**src/rtl/multicycle_ctrl_pkg.sv**
```systemverilog
// Shared types and constants for the multicycle MIPS controller and the ula.
package multicycle_pkg;

    typedef enum logic [3:0] {
        S_FETCH    = 4'd0,
        S_DECODE   = 4'd1,
        S_MEMADR   = 4'd2,
        S_MEMREAD  = 4'd3,
        S_MEMWB    = 4'd4,
        S_MEMWRITE = 4'd5,
        S_EXECUTE  = 4'd6,
        S_ALUWB    = 4'd7,
        S_BRANCH   = 4'd8,
        S_ADDIEXEC = 4'd9,
        S_ADDIWB   = 4'd10,
        S_JUMP     = 4'd11
    } state_t;

    // ALUOP_NONE parks the ula on code 0 in states that do not use it.
    typedef enum logic [1:0] {
        ALUOP_ADD   = 2'b00,
        ALUOP_SUB   = 2'b01,
        ALUOP_FUNCT = 2'b10,
        ALUOP_NONE  = 2'b11
    } aluop_t;

    localparam logic [5:0] OP_RTYPE = 6'b000000;
    localparam logic [5:0] OP_LW    = 6'b100011;
    localparam logic [5:0] OP_SW    = 6'b101011;
    localparam logic [5:0] OP_BEQ   = 6'b000100;
    localparam logic [5:0] OP_BNE   = 6'b000101;
    localparam logic [5:0] OP_ADDI  = 6'b001000;
    localparam logic [5:0] OP_J     = 6'b000010;

    localparam logic [5:0] FUNCT_AND = 6'b100100;
    localparam logic [5:0] FUNCT_OR  = 6'b100101;
    localparam logic [5:0] FUNCT_ADD = 6'b100000;
    localparam logic [5:0] FUNCT_NOR = 6'b100111;
    localparam logic [5:0] FUNCT_SUB = 6'b100010;
    localparam logic [5:0] FUNCT_SLT = 6'b101010;

    localparam logic [2:0] ULA_AND = 3'd0;
    localparam logic [2:0] ULA_OR  = 3'd1;
    localparam logic [2:0] ULA_ADD = 3'd2;
    localparam logic [2:0] ULA_NOR = 3'd3;
    localparam logic [2:0] ULA_SUB = 3'd6;
    localparam logic [2:0] ULA_SLT = 3'd7;

endpackage

```
**src/rtl/multicycle_ctrl_if.sv**
```systemverilog
// Controller <-> datapath signal bundle; the controller uses the slave modport.
interface multicycle_ctrl_if;
    logic [5:0] Op;
    logic [5:0] Funct;
    logic       Z;
    logic       PCEn;
    logic       IorD;
    logic       MemWrite;
    logic       IRWrite;
    logic       RegDst;
    logic       MemtoReg;
    logic       RegWrite;
    logic       ALUSrcA;
    logic [1:0] ALUSrcB;
    logic [1:0] PCSrc;
    logic [2:0] ULAControl;
    logic [3:0] Estado;

    modport slave (
        input  Op, Funct, Z,
        output PCEn, IorD, MemWrite, IRWrite, RegDst, MemtoReg, RegWrite,
               ALUSrcA, ALUSrcB, PCSrc, ULAControl, Estado
    );

    modport master (
        output Op, Funct, Z,
        input  PCEn, IorD, MemWrite, IRWrite, RegDst, MemtoReg, RegWrite,
               ALUSrcA, ALUSrcB, PCSrc, ULAControl, Estado
    );
endinterface

```
**src/rtl/multicycle_ctrl_ula_decoder.sv**
```systemverilog
// Combinational ALUOp + Funct -> ULAControl map.
module ula_decoder
    import multicycle_pkg::*;
(
    input  aluop_t     i_alu_op,
    input  logic [5:0] i_funct,
    output logic [2:0] o_ula_control
);
    always_comb begin
        // NOTE: default first so every path assigns the output and no latch is inferred.
        o_ula_control = ULA_AND;
        unique case (i_alu_op)
            ALUOP_ADD:   o_ula_control = ULA_ADD;
            ALUOP_SUB:   o_ula_control = ULA_SUB;
            ALUOP_FUNCT: begin
                case (i_funct)
                    FUNCT_AND: o_ula_control = ULA_AND;
                    FUNCT_OR:  o_ula_control = ULA_OR;
                    FUNCT_ADD: o_ula_control = ULA_ADD;
                    FUNCT_NOR: o_ula_control = ULA_NOR;
                    FUNCT_SUB: o_ula_control = ULA_SUB;
                    FUNCT_SLT: o_ula_control = ULA_SLT;
                    default:   o_ula_control = ULA_ADD;
                endcase
            end
            ALUOP_NONE:  o_ula_control = ULA_AND;
        endcase
    end
endmodule

```
**src/rtl/multicycle_ctrl.sv**
```systemverilog
// Moore control FSM for the multicycle MIPS datapath.
// Optional bne support is enabled by defining CTRL_BNE_EN.
module multicycle_ctrl
    import multicycle_pkg::*;
(
    input  logic              clk,
    input  logic              reset,
    multicycle_ctrl_if.slave  bus
);
    state_t r_state;
    state_t w_next;
    state_t w_dec_state;
    aluop_t w_alu_op;
    logic   w_pc_write, w_branch, w_cond;
    logic   w_mem_write, w_ir_write, w_reg_write;

    always_ff @(posedge clk) begin
        // NOTE: non-blocking for registered state so every flop samples pre-edge values.
        if (reset) r_state <= S_FETCH;
        else       r_state <= w_next;
    end

    always_comb begin
        w_next = S_FETCH;
        case (r_state)
            S_FETCH:  w_next = S_DECODE;
            S_DECODE: begin
                case (bus.Op)
                    OP_LW, OP_SW: w_next = S_MEMADR;
                    OP_RTYPE:     w_next = S_EXECUTE;
                    OP_BEQ:       w_next = S_BRANCH;
`ifdef CTRL_BNE_EN
                    OP_BNE:       w_next = S_BRANCH;
`endif
                    OP_ADDI:      w_next = S_ADDIEXEC;
                    OP_J:         w_next = S_JUMP;
                    default:      w_next = S_FETCH;
                endcase
            end
            S_MEMADR:   w_next = (bus.Op == OP_LW) ? S_MEMREAD : S_MEMWRITE;
            S_MEMREAD:  w_next = S_MEMWB;
            S_EXECUTE:  w_next = S_ALUWB;
            S_ADDIEXEC: w_next = S_ADDIWB;
            default:    w_next = S_FETCH;
        endcase
    end

    // While in reset the selects show FETCH decoding; enables are masked below.
    assign w_dec_state = reset ? S_FETCH : r_state;

    always_comb begin
        w_pc_write     = 1'b0;
        w_branch       = 1'b0;
        w_mem_write    = 1'b0;
        w_ir_write     = 1'b0;
        w_reg_write    = 1'b0;
        bus.IorD       = 1'b0;
        bus.RegDst     = 1'b0;
        bus.MemtoReg   = 1'b0;
        bus.ALUSrcA    = 1'b0;
        bus.ALUSrcB    = 2'b00;
        bus.PCSrc      = 2'b00;
        w_alu_op       = ALUOP_NONE;
        case (w_dec_state)
            S_FETCH:    begin w_ir_write = 1'b1; w_pc_write = 1'b1; bus.ALUSrcB = 2'b01; w_alu_op = ALUOP_ADD; end
            S_DECODE:   begin bus.ALUSrcB = 2'b11; w_alu_op = ALUOP_ADD; end
            S_MEMADR:   begin bus.ALUSrcA = 1'b1; bus.ALUSrcB = 2'b10; w_alu_op = ALUOP_ADD; end
            S_MEMREAD:  bus.IorD = 1'b1;
            S_MEMWB:    begin bus.MemtoReg = 1'b1; w_reg_write = 1'b1; end
            S_MEMWRITE: begin bus.IorD = 1'b1; w_mem_write = 1'b1; end
            S_EXECUTE:  begin bus.ALUSrcA = 1'b1; w_alu_op = ALUOP_FUNCT; end
            S_ALUWB:    begin bus.RegDst = 1'b1; w_reg_write = 1'b1; end
            S_BRANCH:   begin bus.ALUSrcA = 1'b1; bus.PCSrc = 2'b01; w_branch = 1'b1; w_alu_op = ALUOP_SUB; end
            S_ADDIEXEC: begin bus.ALUSrcA = 1'b1; bus.ALUSrcB = 2'b10; w_alu_op = ALUOP_ADD; end
            S_ADDIWB:   w_reg_write = 1'b1;
            S_JUMP:     begin bus.PCSrc = 2'b10; w_pc_write = 1'b1; end
            default:    ;
        endcase
    end

`ifdef CTRL_BNE_EN
    assign w_cond = (bus.Op == OP_BNE) ? ~bus.Z : bus.Z;
`else
    assign w_cond = bus.Z;
`endif

    assign bus.PCEn     = ~reset & (w_pc_write | (w_branch & w_cond));
    assign bus.MemWrite = ~reset & w_mem_write;
    assign bus.IRWrite  = ~reset & w_ir_write;
    assign bus.RegWrite = ~reset & w_reg_write;
    assign bus.Estado   = r_state;

    ula_decoder u_ula_decoder (
        .i_alu_op      (w_alu_op),
        .i_funct       (bus.Funct),
        .o_ula_control (bus.ULAControl)
    );
endmodule

```
**src/flat_wrapper.sv**
```systemverilog
// flat-port wrapper written by rule: the top's interface ports become plain ports
module multicycle_ctrl_flat import multicycle_pkg::*;
  (clk, reset, bus_Op, bus_Funct, bus_Z, bus_PCEn, bus_IorD, bus_MemWrite, bus_IRWrite, bus_RegDst, bus_MemtoReg, bus_RegWrite, bus_ALUSrcA, bus_ALUSrcB, bus_PCSrc, bus_ULAControl, bus_Estado);
  multicycle_ctrl_if bus_i ();
  input  logic clk;
  input  logic reset;
  input wire logic [$bits(bus_i.Op)-1:0] bus_Op;
  input wire logic [$bits(bus_i.Funct)-1:0] bus_Funct;
  input wire logic [$bits(bus_i.Z)-1:0] bus_Z;
  output wire logic [$bits(bus_i.PCEn)-1:0] bus_PCEn;
  output wire logic [$bits(bus_i.IorD)-1:0] bus_IorD;
  output wire logic [$bits(bus_i.MemWrite)-1:0] bus_MemWrite;
  output wire logic [$bits(bus_i.IRWrite)-1:0] bus_IRWrite;
  output wire logic [$bits(bus_i.RegDst)-1:0] bus_RegDst;
  output wire logic [$bits(bus_i.MemtoReg)-1:0] bus_MemtoReg;
  output wire logic [$bits(bus_i.RegWrite)-1:0] bus_RegWrite;
  output wire logic [$bits(bus_i.ALUSrcA)-1:0] bus_ALUSrcA;
  output wire logic [$bits(bus_i.ALUSrcB)-1:0] bus_ALUSrcB;
  output wire logic [$bits(bus_i.PCSrc)-1:0] bus_PCSrc;
  output wire logic [$bits(bus_i.ULAControl)-1:0] bus_ULAControl;
  output wire logic [$bits(bus_i.Estado)-1:0] bus_Estado;
  assign bus_i.Op = bus_Op;
  assign bus_i.Funct = bus_Funct;
  assign bus_i.Z = bus_Z;
  assign bus_PCEn = bus_i.PCEn;
  assign bus_IorD = bus_i.IorD;
  assign bus_MemWrite = bus_i.MemWrite;
  assign bus_IRWrite = bus_i.IRWrite;
  assign bus_RegDst = bus_i.RegDst;
  assign bus_MemtoReg = bus_i.MemtoReg;
  assign bus_RegWrite = bus_i.RegWrite;
  assign bus_ALUSrcA = bus_i.ALUSrcA;
  assign bus_ALUSrcB = bus_i.ALUSrcB;
  assign bus_PCSrc = bus_i.PCSrc;
  assign bus_ULAControl = bus_i.ULAControl;
  assign bus_Estado = bus_i.Estado;
  multicycle_ctrl u_core (.clk(clk), .reset(reset), .bus(bus_i));
endmodule
```
**config.mk**
```make
export PLATFORM = asap7
export DESIGN_NAME = multicycle_ctrl_flat
export DESIGN_NICKNAME = d
export VERILOG_FILES = /design/src/rtl/multicycle_ctrl_pkg.sv /design/src/rtl/multicycle_ctrl_if.sv /design/src/rtl/multicycle_ctrl_ula_decoder.sv /design/src/rtl/multicycle_ctrl.sv /design/src/flat_wrapper.sv
export SDC_FILE = /design/constraint.sdc
export NUM_CORES = 1
export LEC_CHECK = 0
export BUFFER_PORTS_ARGS = -buffer_cell BUFx2_ASAP7_75t_R
export CAP_MARGIN = 5
export CORE_MARGIN = 1
export CORE_UTILIZATION = 46
export CORNER = BC
export DETAILED_ROUTE_END_ITERATION = 10
export PLACE_DENSITY = 0.81
export SYNTH_ARGS = -nofsm -noshare
export SYNTH_HDL_FRONTEND = slang
export SYNTH_SLANG_ARGS = --single-unit
```
**constraint.sdc**
```tcl
# times in ps, capacitances in fF
create_clock -name clk -period 170 [get_ports clk]
set_input_delay 34 -clock clk [delete_from_list [all_inputs] [get_ports clk]]
set_output_delay 34 -clock clk [all_outputs]
set_load 0.5 [all_outputs]
```
==> results of run 1 <==
## path summary, 6_finish.rpt
kind	endpoint	slack [ps]
min	u_core.bus.Estado[3]	41
max reg2reg	u_core.bus.Estado[2]	13
max	bus_MemtoReg	-25
min reg2reg	u_core.bus.Estado[0]	81
## cell usage in the layout, fill, tap and decap left out, types with 4 or more instances in the layout
| cell | n |
|---|---|
| BUFx6f | 7 |
| BUFx3 | 30 |
| BUFx2 | 23 |
| NAND2x1 | 7 |
| INVx1 | 6 |
| OR4x1 | 4 |
| NOR2x1 | 7 |
| OA21x2 | 6 |
| AO21x1 | 4 |
## area by class of cell
cell class / instances / area [sq um]
multi-input cells: 63 / 7.13
repair buffers: 57 / 5.10
fillers: 83 / 2.42
flip-flops and latches: 4 / 1.20
well taps: 30 / 0.875
inverters: 10 / 0.554
clock buffers: 3 / 0.219
## kinds of logic after synthesis
| group | after synthesis |
|---|---|
| DFF | 4 |
| and+or+nand+nor | 41 |
| xor gates and xnor gates | 2 |
| buffers and inverters | 15 |
| AOI/OAI and AO/OA | 20 |
## metal layers
metal | vias up | GRT usage [%] | wire, um
M7 | - | 0 | 0
M6 | 0 | 0 | 0
M5 | 0 | 3.96 | 16
M4 | 23 | 3.06 | 28
M3 | 85 | 17.8 | 146
M2 | 548 | 17.2 | 98
M1 | 407 | - | -
## per-stage QoR
stage	setup WS [ps]	cell area, sq um	hold WS (ps)
global placement	4.49	12.7	60.7
finish	-25.1	15.1	41.3
floorplan	17.2	8.85	52.5
CTS	-23.1	14.6	42.1
global route	-27.8	15.1	41.5
detailed placement	2.76	12.7	62.3
## power by group through the flow
stage               sequential [W]  clock [W]  combinational [W]
floorplan                0.0000387          0          0.0000308
global placement         0.0000389          0          0.0000499
detailed placement       0.0000389          0          0.0000507
CTS                      0.0000383  0.0000393          0.0000582
global route             0.0000384  0.0000423          0.0000622
finish                   0.0000383  0.0000408          0.0000602
## tightest hold or removal path: stages
cell and delay [ps]:
BUFx2 12, OR3x1 11, AOI211x1 6, OA21x2 16
## what timing repair did
item,4_1_cts,5_1_grt
gates resized for setup,27,5
pin swaps,9,9
setup endpoints to repair,15,15
setup buffers,8,3
gates cloned,0,0
==> flow_summary.yaml, run 1 <==
status:
  status: "finished with violations"
  violations: "negative setup slack"
power_and_ir_drop:
  swShare_pct: 33.7
  p_switching_w: 0.0000470
  pwr-share-seq_pct: 27.5
  p_int_w: 0.0000923
  total_power_w: 0.000139
  vdd_ir_drop_max_mv: 5.45
  cellLeakagePower_nw: 12.5
  power.share.clock_pct: 29.3
  power-per-cell-area_nw_per_um2: 9240
  combPwrFrac_pct: 43.2
clock_network:
  ctsHoldBuffers: 0
  tritoncts: "built"
  cts_htree_levels: 1
  cts_buffer_depth: 2
  cts_buffers: 3
  clk_latency_ps: 27
  clockRootBuffer: "BUFx2"
  cts.sinks: 4
  cts.clk_slew.worst_paths_ps: 10
global_routing:
  grt_pass1_wl_um: 446
  grt_overflow: 0
  grt_start_max_net_pins: 10
  grtUsageTotal_pct: 8.62
  grt_pass1_vias: 1003
sta:
  slew_viol_final: 0
  setup_slack_ps: -25.1
  rsz0062_at_grt: "yes"
  finalCritPeriodShare_pct: 115
  hold_viol: 0
  period_minus_slack_ps: 195
  setup_viol: 15
  fmax_ghz: 5.13
  setup_tns_ps: -224
  slew_headroom_pct: 88.6
  fin_skew_ps: 2.12
  worst_pin_slew_ps: 36.4
logic_synthesis:
  yosysTopAreaCell: "DFFHQNx1"
  netlist_instances: 82
  synth_commonest_cells: "9 x NOR2x1, 8 x INVx1, 7 x NAND2x1, 6 x OA21x2"
  ys_top_cells_by_area: "DFFHQNx1 13%, NOR2x1 8.9%, NAND2x1 6.9%, OA21x2 6.9%, OR4x1 4.6%"
  synthFlopType: "DFFHQNx1"
  synthAdderAreaFrac_pct: 0
  synth_comb_area_leader: "simple AND/OR/NAND/NOR gates"
  synth_fp_nets: 97
  ys_async_sr_fraction_pct: 0
  synth.most_common_cell: "NOR2x1"
  synth.cell_area_sq_um: 8.85
  ys_ff_latch: 4
  yosysTopAreaCellShare_pct: 13.2
  synth_compound_area_share_pct: 25.5
  yosys.area_share.simple_pct: 44.8
  synth_warnings: 1
  syn_area_per_cell_sq_um: 0.108
  synth.distinct_cells: 31
  synth_xor_area_share_pct: 3.62
  ys_seq_area_share_pct: 13.2
run:
  cap_viol_max_count: 0
detailed_routing:
  drt_iter0_markers: 20
  final_antenna_net_count: 0
  via_per_inst: 6.37
  wl_per_cell_um: 1.73
  drt-total-wl_um: 289
  drc: 0
  drtPass1Iterations: 4
  vias: 1063
place:
  hpwl_um: 198
  port_buffers: 33
  gp_congestion: 0.470
  dp.cells: 153
floorplan:
  start_util_pct: 50.6
  die_width_um: 6.39
  io_pins: 34
  coreArea_sq_um: 17.5
  die_y_um: 6.39
  rows: 15
  dieArea_sq_um: 40.8
min_path:
  hold_class: "in2reg"
  hold_depth: 4
  min_from: "bus_Op[5]"
setup_path:
  max_stage_delay_ps: 48
  worst-path-buf-inv: 3
  path_depth: 5
  critical_path.startpoint_type: "flip-flop"
  reg2reg_depth: 5
  cp.arrival_ps: 161
  crit_family: "flip-flops"
  cp_cell_sequence: "INVx2 -> OR4x1 -> BUFx3 -> NOR2x1 -> BUFx3"
  rr_startpoint: "u_core.bus.Estado[2]"
  path_class: "reg2out"
  crit_required_ps: 136
  endpoint_kind: "output pin"
  path_common_cell: "BUFx3"
  slowest_stage: "DFFHQNx1"
  crit_path_max_fanout: 4
  cp-startpoint: "u_core.bus.Estado[3]"
finish:
  stdcell_count: 167
  num_antenna_cells: 0
  syn_to_final_growth_pct: 70.3
  layout.nets: 154
  largest_reg_flops: 4
  fin_util_pct: 86.2
  drive_gt1_share_pct: 63.5
(Power assumes the default switching activity.)
==> run 2, diff against run 1 <==
--- a/config.mk
+++ b/config.mk
@@ -5,13 +5,14 @@
 export SDC_FILE = /design/constraint.sdc
 export NUM_CORES = 1
 export LEC_CHECK = 0
+export ABC_AREA = 1
 export BUFFER_PORTS_ARGS = -buffer_cell BUFx2_ASAP7_75t_R
 export CAP_MARGIN = 5
 export CORE_MARGIN = 1
-export CORE_UTILIZATION = 46
+export CORE_UTILIZATION = 49
 export CORNER = BC
 export DETAILED_ROUTE_END_ITERATION = 10
-export PLACE_DENSITY = 0.81
+export PLACE_DENSITY = 0.82
 export SYNTH_ARGS = -nofsm -noshare
 export SYNTH_HDL_FRONTEND = slang
 export SYNTH_SLANG_ARGS = --single-unit
==> run 2 against run 1 <==
Net effect: the run still ends with negative setup slack unresolved; total power grew 13%; clock skew shrank 0.11 ps; design area up 16%; first-iteration DRC count down 55%; hold slack better by 2.9 ps; maximum frequency decreased by 3.3%; sequential share of layout area shrank 1.0 points; non-clock buffer count grew 6; count of clock-buffer cells in the layout up 1; worst setup slack got worse by 6.7 ps.
==> flow_summary.yaml, run 2 <==
logic_synthesis:
  synth_commonest_cells: "10 x INVx1, 10 x NOR2x1, 9 x NAND2x1, 8 x AOI21x1"
  ys_seq_area_share_pct: 10.7
  yosysTopAreaCellShare_pct: 10.7
  ys_ff_latch: 4
  ys_async_sr_fraction_pct: 0
  synth.cell_area_sq_um: 11.0
  synth_fp_nets: 111
  synthFlopType: "DFFHQNx1"
  syn_area_per_cell_sq_um: 0.114
  ys_top_cells_by_area: "DFFHQNx1 11%, AOI21x1 8.5%, NOR2x1 8.0%, NOR2x2 8.0%, NAND2x1 7.2%"
  synth_warnings: 1
  synth.distinct_cells: 29
  yosysTopAreaCell: "DFFHQNx1"
  netlist_instances: 96
detailed_routing:
  wl_per_cell_um: 1.28
  drt-total-wl_um: 250
  m2_length_um: 75
  drtPass1Iterations: 2
  final_antenna_net_count: 0
  dr_wl_m4_um: 22
  vias: 1013
  dr_wl_m3_um: 138
  drt_iter0_markers: 9
  via_per_inst: 5.19
  drc: 0
setup_path:
  max_stage_delay_ps: 48
  crit_required_ps: 136
  crit_family: "flip-flops"
  path_common_cell: "NAND2x2"
  endpoint_kind: "output pin"
  rr_startpoint: "u_core.bus.Estado[3]"
  crit_path_max_fanout: 3
  path_class: "reg2out"
  cp.arrival_ps: 168
  cp-startpoint: "u_core.bus.Estado[3]"
  cp_cell_sequence: "INVx4 -> NOR2x2 -> NAND2x2 -> INVx3 -> NAND2x2 -> NOR2x1 -> AO21x2 -> BUFx3"
  critical_path.startpoint_type: "flip-flop"
  slowest_stage: "DFFHQNx2"
  worst-path-buf-inv: 3
place:
  hpwl_um: 226
  gp_congestion: 0.489
  port_buffers: 33
  dp.cells: 183
power_and_ir_drop:
  p_int_w: 0.000104
  pwr-share-seq_pct: 25.1
  combPwrFrac_pct: 45.4
  cellLeakagePower_nw: 13.8
  p_switching_w: 0.0000531
  vdd_ir_drop_max_mv: 4.35
  total_power_w: 0.000157
  power.share.clock_pct: 29.5
  swShare_pct: 33.7
  power-per-cell-area_nw_per_um2: 9010
global_routing:
  m2_usage_pct: 12.3
  grt_overflow: 0
  grt_pass1_vias: 1045
  busiest_layer: "M3"
  grt_use_m4_pct: 3.40
  grt_pass1_wl_um: 418
  grtUsageTotal_pct: 7.25
  m3_usage_pct: 17.2
  grt_start_max_net_pins: 8
clock_network:
  cts.sinks: 4
  cts.clk_slew.worst_paths_ps: 9
  clockRootBuffer: "BUFx2"
  cts_htree_levels: 1
  tritoncts: "built"
  clk_latency_ps: 26
  cts_buffer_depth: 2
  cts_buffers: 3
  ctsHoldBuffers: 0
sta:
  worst_pin_slew_ps: 42.1
  setup_slack_ps: -31.8
  setup_viol: 14
  rsz0062_at_grt: "yes"
  slew_headroom_pct: 86.8
  fin_skew_ps: 2.01
  fmax_ghz: 4.96
  hold_viol: 0
  period_minus_slack_ps: 202
  finalCritPeriodShare_pct: 119
  slew_viol_final: 0
finish:
  final_cell_mix: "42 x BUFx3, 22 x BUFx2, 10 x INVx1, 10 x NOR2x1"
  layout.nets: 177
  syn_to_final_growth_pct: 59.6
  drive_gt1_share_pct: 62.7
  num_antenna_cells: 0
  stdcell_count: 195
  largest_reg_flops: 4
  n_fill_cell: 110
  final_common_cell: "BUFx3"
floorplan:
  io_pins: 34
  rows: 17
  die_width_um: 6.73
  dieArea_sq_um: 45.3
  coreArea_sq_um: 21.6
  start_util_pct: 50.8
  die_y_um: 6.73
status:
  violations: "negative setup slack"
  status: "finished with violations"
min_path:
  hold_class: "in2reg"
  min_from: "bus_Op[3]"
run:
  cap_viol_max_count: 0
## run 2: cell count changes in the layout (fill, tap and decap cells not counted), moves of 3 or more
cell	before	now
AND3x1	2	6
NAND2x2	0	6
BUFx6f	7	3
OA21x2	6	2
INVx1	6	10
AOI21x1	2	8
INVx3	0	3
AND4x1	3	0
NOR2x2	2	6
BUFx3	30	42
NOR2x1	7	10
OAI21x1	1	5
INVx2	3	0
## run 2: power by group through the flow
stage	clock network, W	logic (W)	registers (W)
after global placement	0	0.0000645	0.0000399
after CTS	0.0000470	0.0000702	0.0000395
after global routing	0.0000493	0.0000744	0.0000396
final	0.0000464	0.0000715	0.0000395
after floorplan	0	0.0000353	0.0000402
after detailed placement	0	0.0000656	0.0000400
## run 2: timing repair
| item | CTS | global route |
|---|---|---|
| gates resized for setup | 20 | 1 |
| endpoints found under the setup margin | 14 | 17 |
| pin swaps | 9 | 5 |
| setup buffers | 4 | 6 |
| endpoints found under the hold margin | 0 | 0 |
## run 2: metal layers
layer,share of wire [%],up-vias
M1,-,439
M2,30,510
M3,55,48
M4,8.8,16
M5,5.2,0
M6,0,0
M7,0,-
## run 2: cell type report
| cell class | instances | area [sq um] | share of cell area, % |
|---|---|---|---|
| inverters | 17 | 1.11 | 6.34 |
| well taps | 34 | 0.991 | 5.67 |
| clock buffers | 4 | 0.292 | 1.67 |
| flip-flops and latches | 4 | 1.21 | 6.92 |
| repair buffers | 63 | 5.42 | 31.0 |
| multi-input cells | 73 | 8.46 | 48.4 |
## run 2: kinds of logic after synthesis
logic type,Yosys count,share of synthesized area [%]
flip-flops,4,10.7
buffers and inverters,19,13.2
AO/OA/AOI/OAI,21,21.2
AND/OR/NAND/NOR,52,55.0
## run 2: through the flow
step	cell area, sq um	util, %	hold WS (ps)	TNS (ps)	worst slack [ps]
after floorplan	11.0	-	45.3	0	0.571
after global placement	16.1	74.5	65.9	-20.2	-3.94
after detailed placement	16.1	74.5	66.6	-33.3	-6.95
after CTS	17.1	79.4	44.2	-290	-33.4
after global routing	17.5	81.1	45.0	-375	-38.0
final	17.5	81.1	44.2	-301	-31.8
## run 2: path summary, 6_finish.rpt
kind | slack [ps] | to | depth (start not counted)
max | -32 | bus_ULAControl[2] | 8
max reg2reg | 8 | u_core.bus.Estado[1] | 7
min | 44 | u_core.bus.Estado[2] | 4
min reg2reg | 69 | u_core.bus.Estado[0] | 3
## run 2: worst min-delay path: stages
cell,delay (ps)
BUFx2,16
NOR2x1,8
AO21x1,14
AOI21x1,7
==> run 3, diff against run 2 <==
--- a/config.mk
+++ b/config.mk
@@ -6,13 +6,13 @@
 export NUM_CORES = 1
 export LEC_CHECK = 0
 export ABC_AREA = 1
-export BUFFER_PORTS_ARGS = -buffer_cell BUFx2_ASAP7_75t_R
 export CAP_MARGIN = 5
 export CORE_MARGIN = 1
-export CORE_UTILIZATION = 49
+export CORE_UTILIZATION = 38
 export CORNER = BC
 export DETAILED_ROUTE_END_ITERATION = 10
-export PLACE_DENSITY = 0.82
+export DONT_BUFFER_PORTS = 1
+export PLACE_DENSITY = 0.57
 export SYNTH_ARGS = -nofsm -noshare
 export SYNTH_HDL_FRONTEND = slang
 export SYNTH_SLANG_ARGS = --single-unit
==> run 3 against run 2 <==
Net effect: the flow still finishes with violations (negative setup slack); critical path depth decreased by 2; core utilization decreased by 29 points; maximum frequency increased by 5.4%; sequential share of layout area increased by 1.7 points; sequential power about the same; clock skew decreased by 0.16 ps; count of clock-buffer cells in the layout unchanged; critical path type unchanged; largest cell class unchanged.
==> flow_summary.yaml, run 3 (same netlist as run 2, synthesis figures left out) <==
sta:
  fmax_ghz: 5.22
  hold_viol: 0
  finalCritPeriodShare_pct: 113
  setup_tns_ps: -167
  rsz0062_at_grt: "yes"
  period_minus_slack_ps: 191
  worst_pin_slew_ps: 43.1
  slew_viol_final: 0
  setup_slack_ps: -21.5
  fin_skew_ps: 1.85
  slew_headroom_pct: 86.5
  setup_viol: 12
detailed_routing:
  dr_wl_m4_um: 28
  drc: 0
  m2_length_um: 65
  drt_iter0_markers: 2
  vias: 823
  via_per_inst: 5.28
  wl_per_cell_um: 1.38
  drtPass1Iterations: 2
  drt-total-wl_um: 215
  dr_wl_m3_um: 107
  final_antenna_net_count: 0
floorplan:
  io_pins: 34
  die_y_um: 7.37
  dieArea_sq_um: 54.3
  start_util_pct: 40.3
  die_width_um: 7.37
  rows: 19
  coreArea_sq_um: 27.1
power_and_ir_drop:
  total_power_w: 0.000131
  vdd_ir_drop_max_mv: 3.66
  power-per-cell-area_nw_per_um2: 9270
  cellLeakagePower_nw: 10.7
finish:
  finalInstanceArea_sq_um: 14.1
  num_antenna_cells: 0
  final_common_cell: "BUFx3"
  drive_gt1_share_pct: 50.0
  layout.nets: 134
  syn_to_final_growth_pct: 28.9
  largest_reg_flops: 4
  final_cell_mix: "16 x BUFx3, 9 x NAND2x1, 9 x INVx1, 9 x NOR2x1, 8 x AOI21x1"
global_routing:
  grt_pass1_wl_um: 364
  grtUsageTotal_pct: 5.41
  grt_overflow: 0
  grt_start_max_net_pins: 9
  grt_pass1_vias: 876
clock_network:
  cts.sinks: 4
  ctsHoldBuffers: 0
  cts.clk_slew.worst_paths_ps: 9
  tritoncts: "built"
  clockRootBuffer: "BUFx2"
  cts_buffer_depth: 2
  clk_latency_ps: 26
  cts_buffers: 3
  cts_htree_levels: 1
place:
  port_buffers: 0
  hpwl_um: 189
  gp_congestion: 0.480
  dp_slack_ps: 3.31
  placedInstanceArea_sq_um: 12.6
setup_path:
  cp.arrival_ps: 158
  endpoint_kind: "output pin"
  critical_path.startpoint_type: "flip-flop"
  path_class: "reg2out"
  crit_path_max_fanout: 4
  crit_required_ps: 136
min_path:
  hold_class: "in2reg"
status:
  status: "finished with violations"
  violations: "negative setup slack"
run:
  cap_viol_max_count: 0
-- run 3: routing by layer --
layer	track usage (%)	part of all wire (%)
M2	8.96	30
M3	12.3	50
M4	2.33	13
M5	2.47	6.5
M6	0	0
M7	0	0
-- run 3: power by group --
group / total (W) / leakage, nW / internal (W) / switching [W]
combinational: 0.0000444 / 9.77 / 0.0000187 / 0.0000257
clock: 0.0000469 / 0.174 / 0.0000307 / 0.0000162
sequential: 0.0000396 / 0.780 / 0.0000376 / 0.00000195
total: 0.000131 / 10.7 / 0.0000870 / 0.0000438
-- run 3: through the flow --
| stage | utilization, % | hold WS [ps] | instances |
|---|---|---|---|
| after floorplan | - | 45.3 | 96 |
| after global placement | 46.3 | 48.8 | 141 |
| after detailed placement | 46.3 | 48.4 | 141 |
| after CTS | 51.3 | 22.2 | 154 |
| after global routing | 52.0 | 23.6 | 156 |
| final | 52.0 | 22.6 | 156 |
-- run 3: path summary, 6_finish.rpt --
kind         slack [ps]              endpoint  depth (start not counted)                  from
min                  23  u_core.bus.Estado[2]                          3                 reset
min reg2reg          69  u_core.bus.Estado[0]                          3  u_core.bus.Estado[0]
max reg2reg           8  u_core.bus.Estado[1]                          7  u_core.bus.Estado[3]
max                 -21              bus_IorD                          6  u_core.bus.Estado[3]
-- run 3: area by class of cell --
class	count	area, sq um
tap	38	1.11
timing repair buffer	20	1.98
clock buffer	4	0.292
fill	153	13.0
sequential	4	1.21
inverter	17	1.12
multi-input combinational	73	8.40
-- run 3: repair_timing --
item	CTS	global route
endpoints found under the setup margin	12	13
resized for setup	4	0
endpoints found under the hold margin	0	0
pin swaps	6	4
setup buffers	9	2
-- run 3: worst max-delay path, stage by stage (launching register included) --
cell and delay [ps]:
DFFHQNx2 50, INVx4 10, NOR2x2 10, NAND2x2 15
INVx3 9, AND3x4 18, AO21x2 17
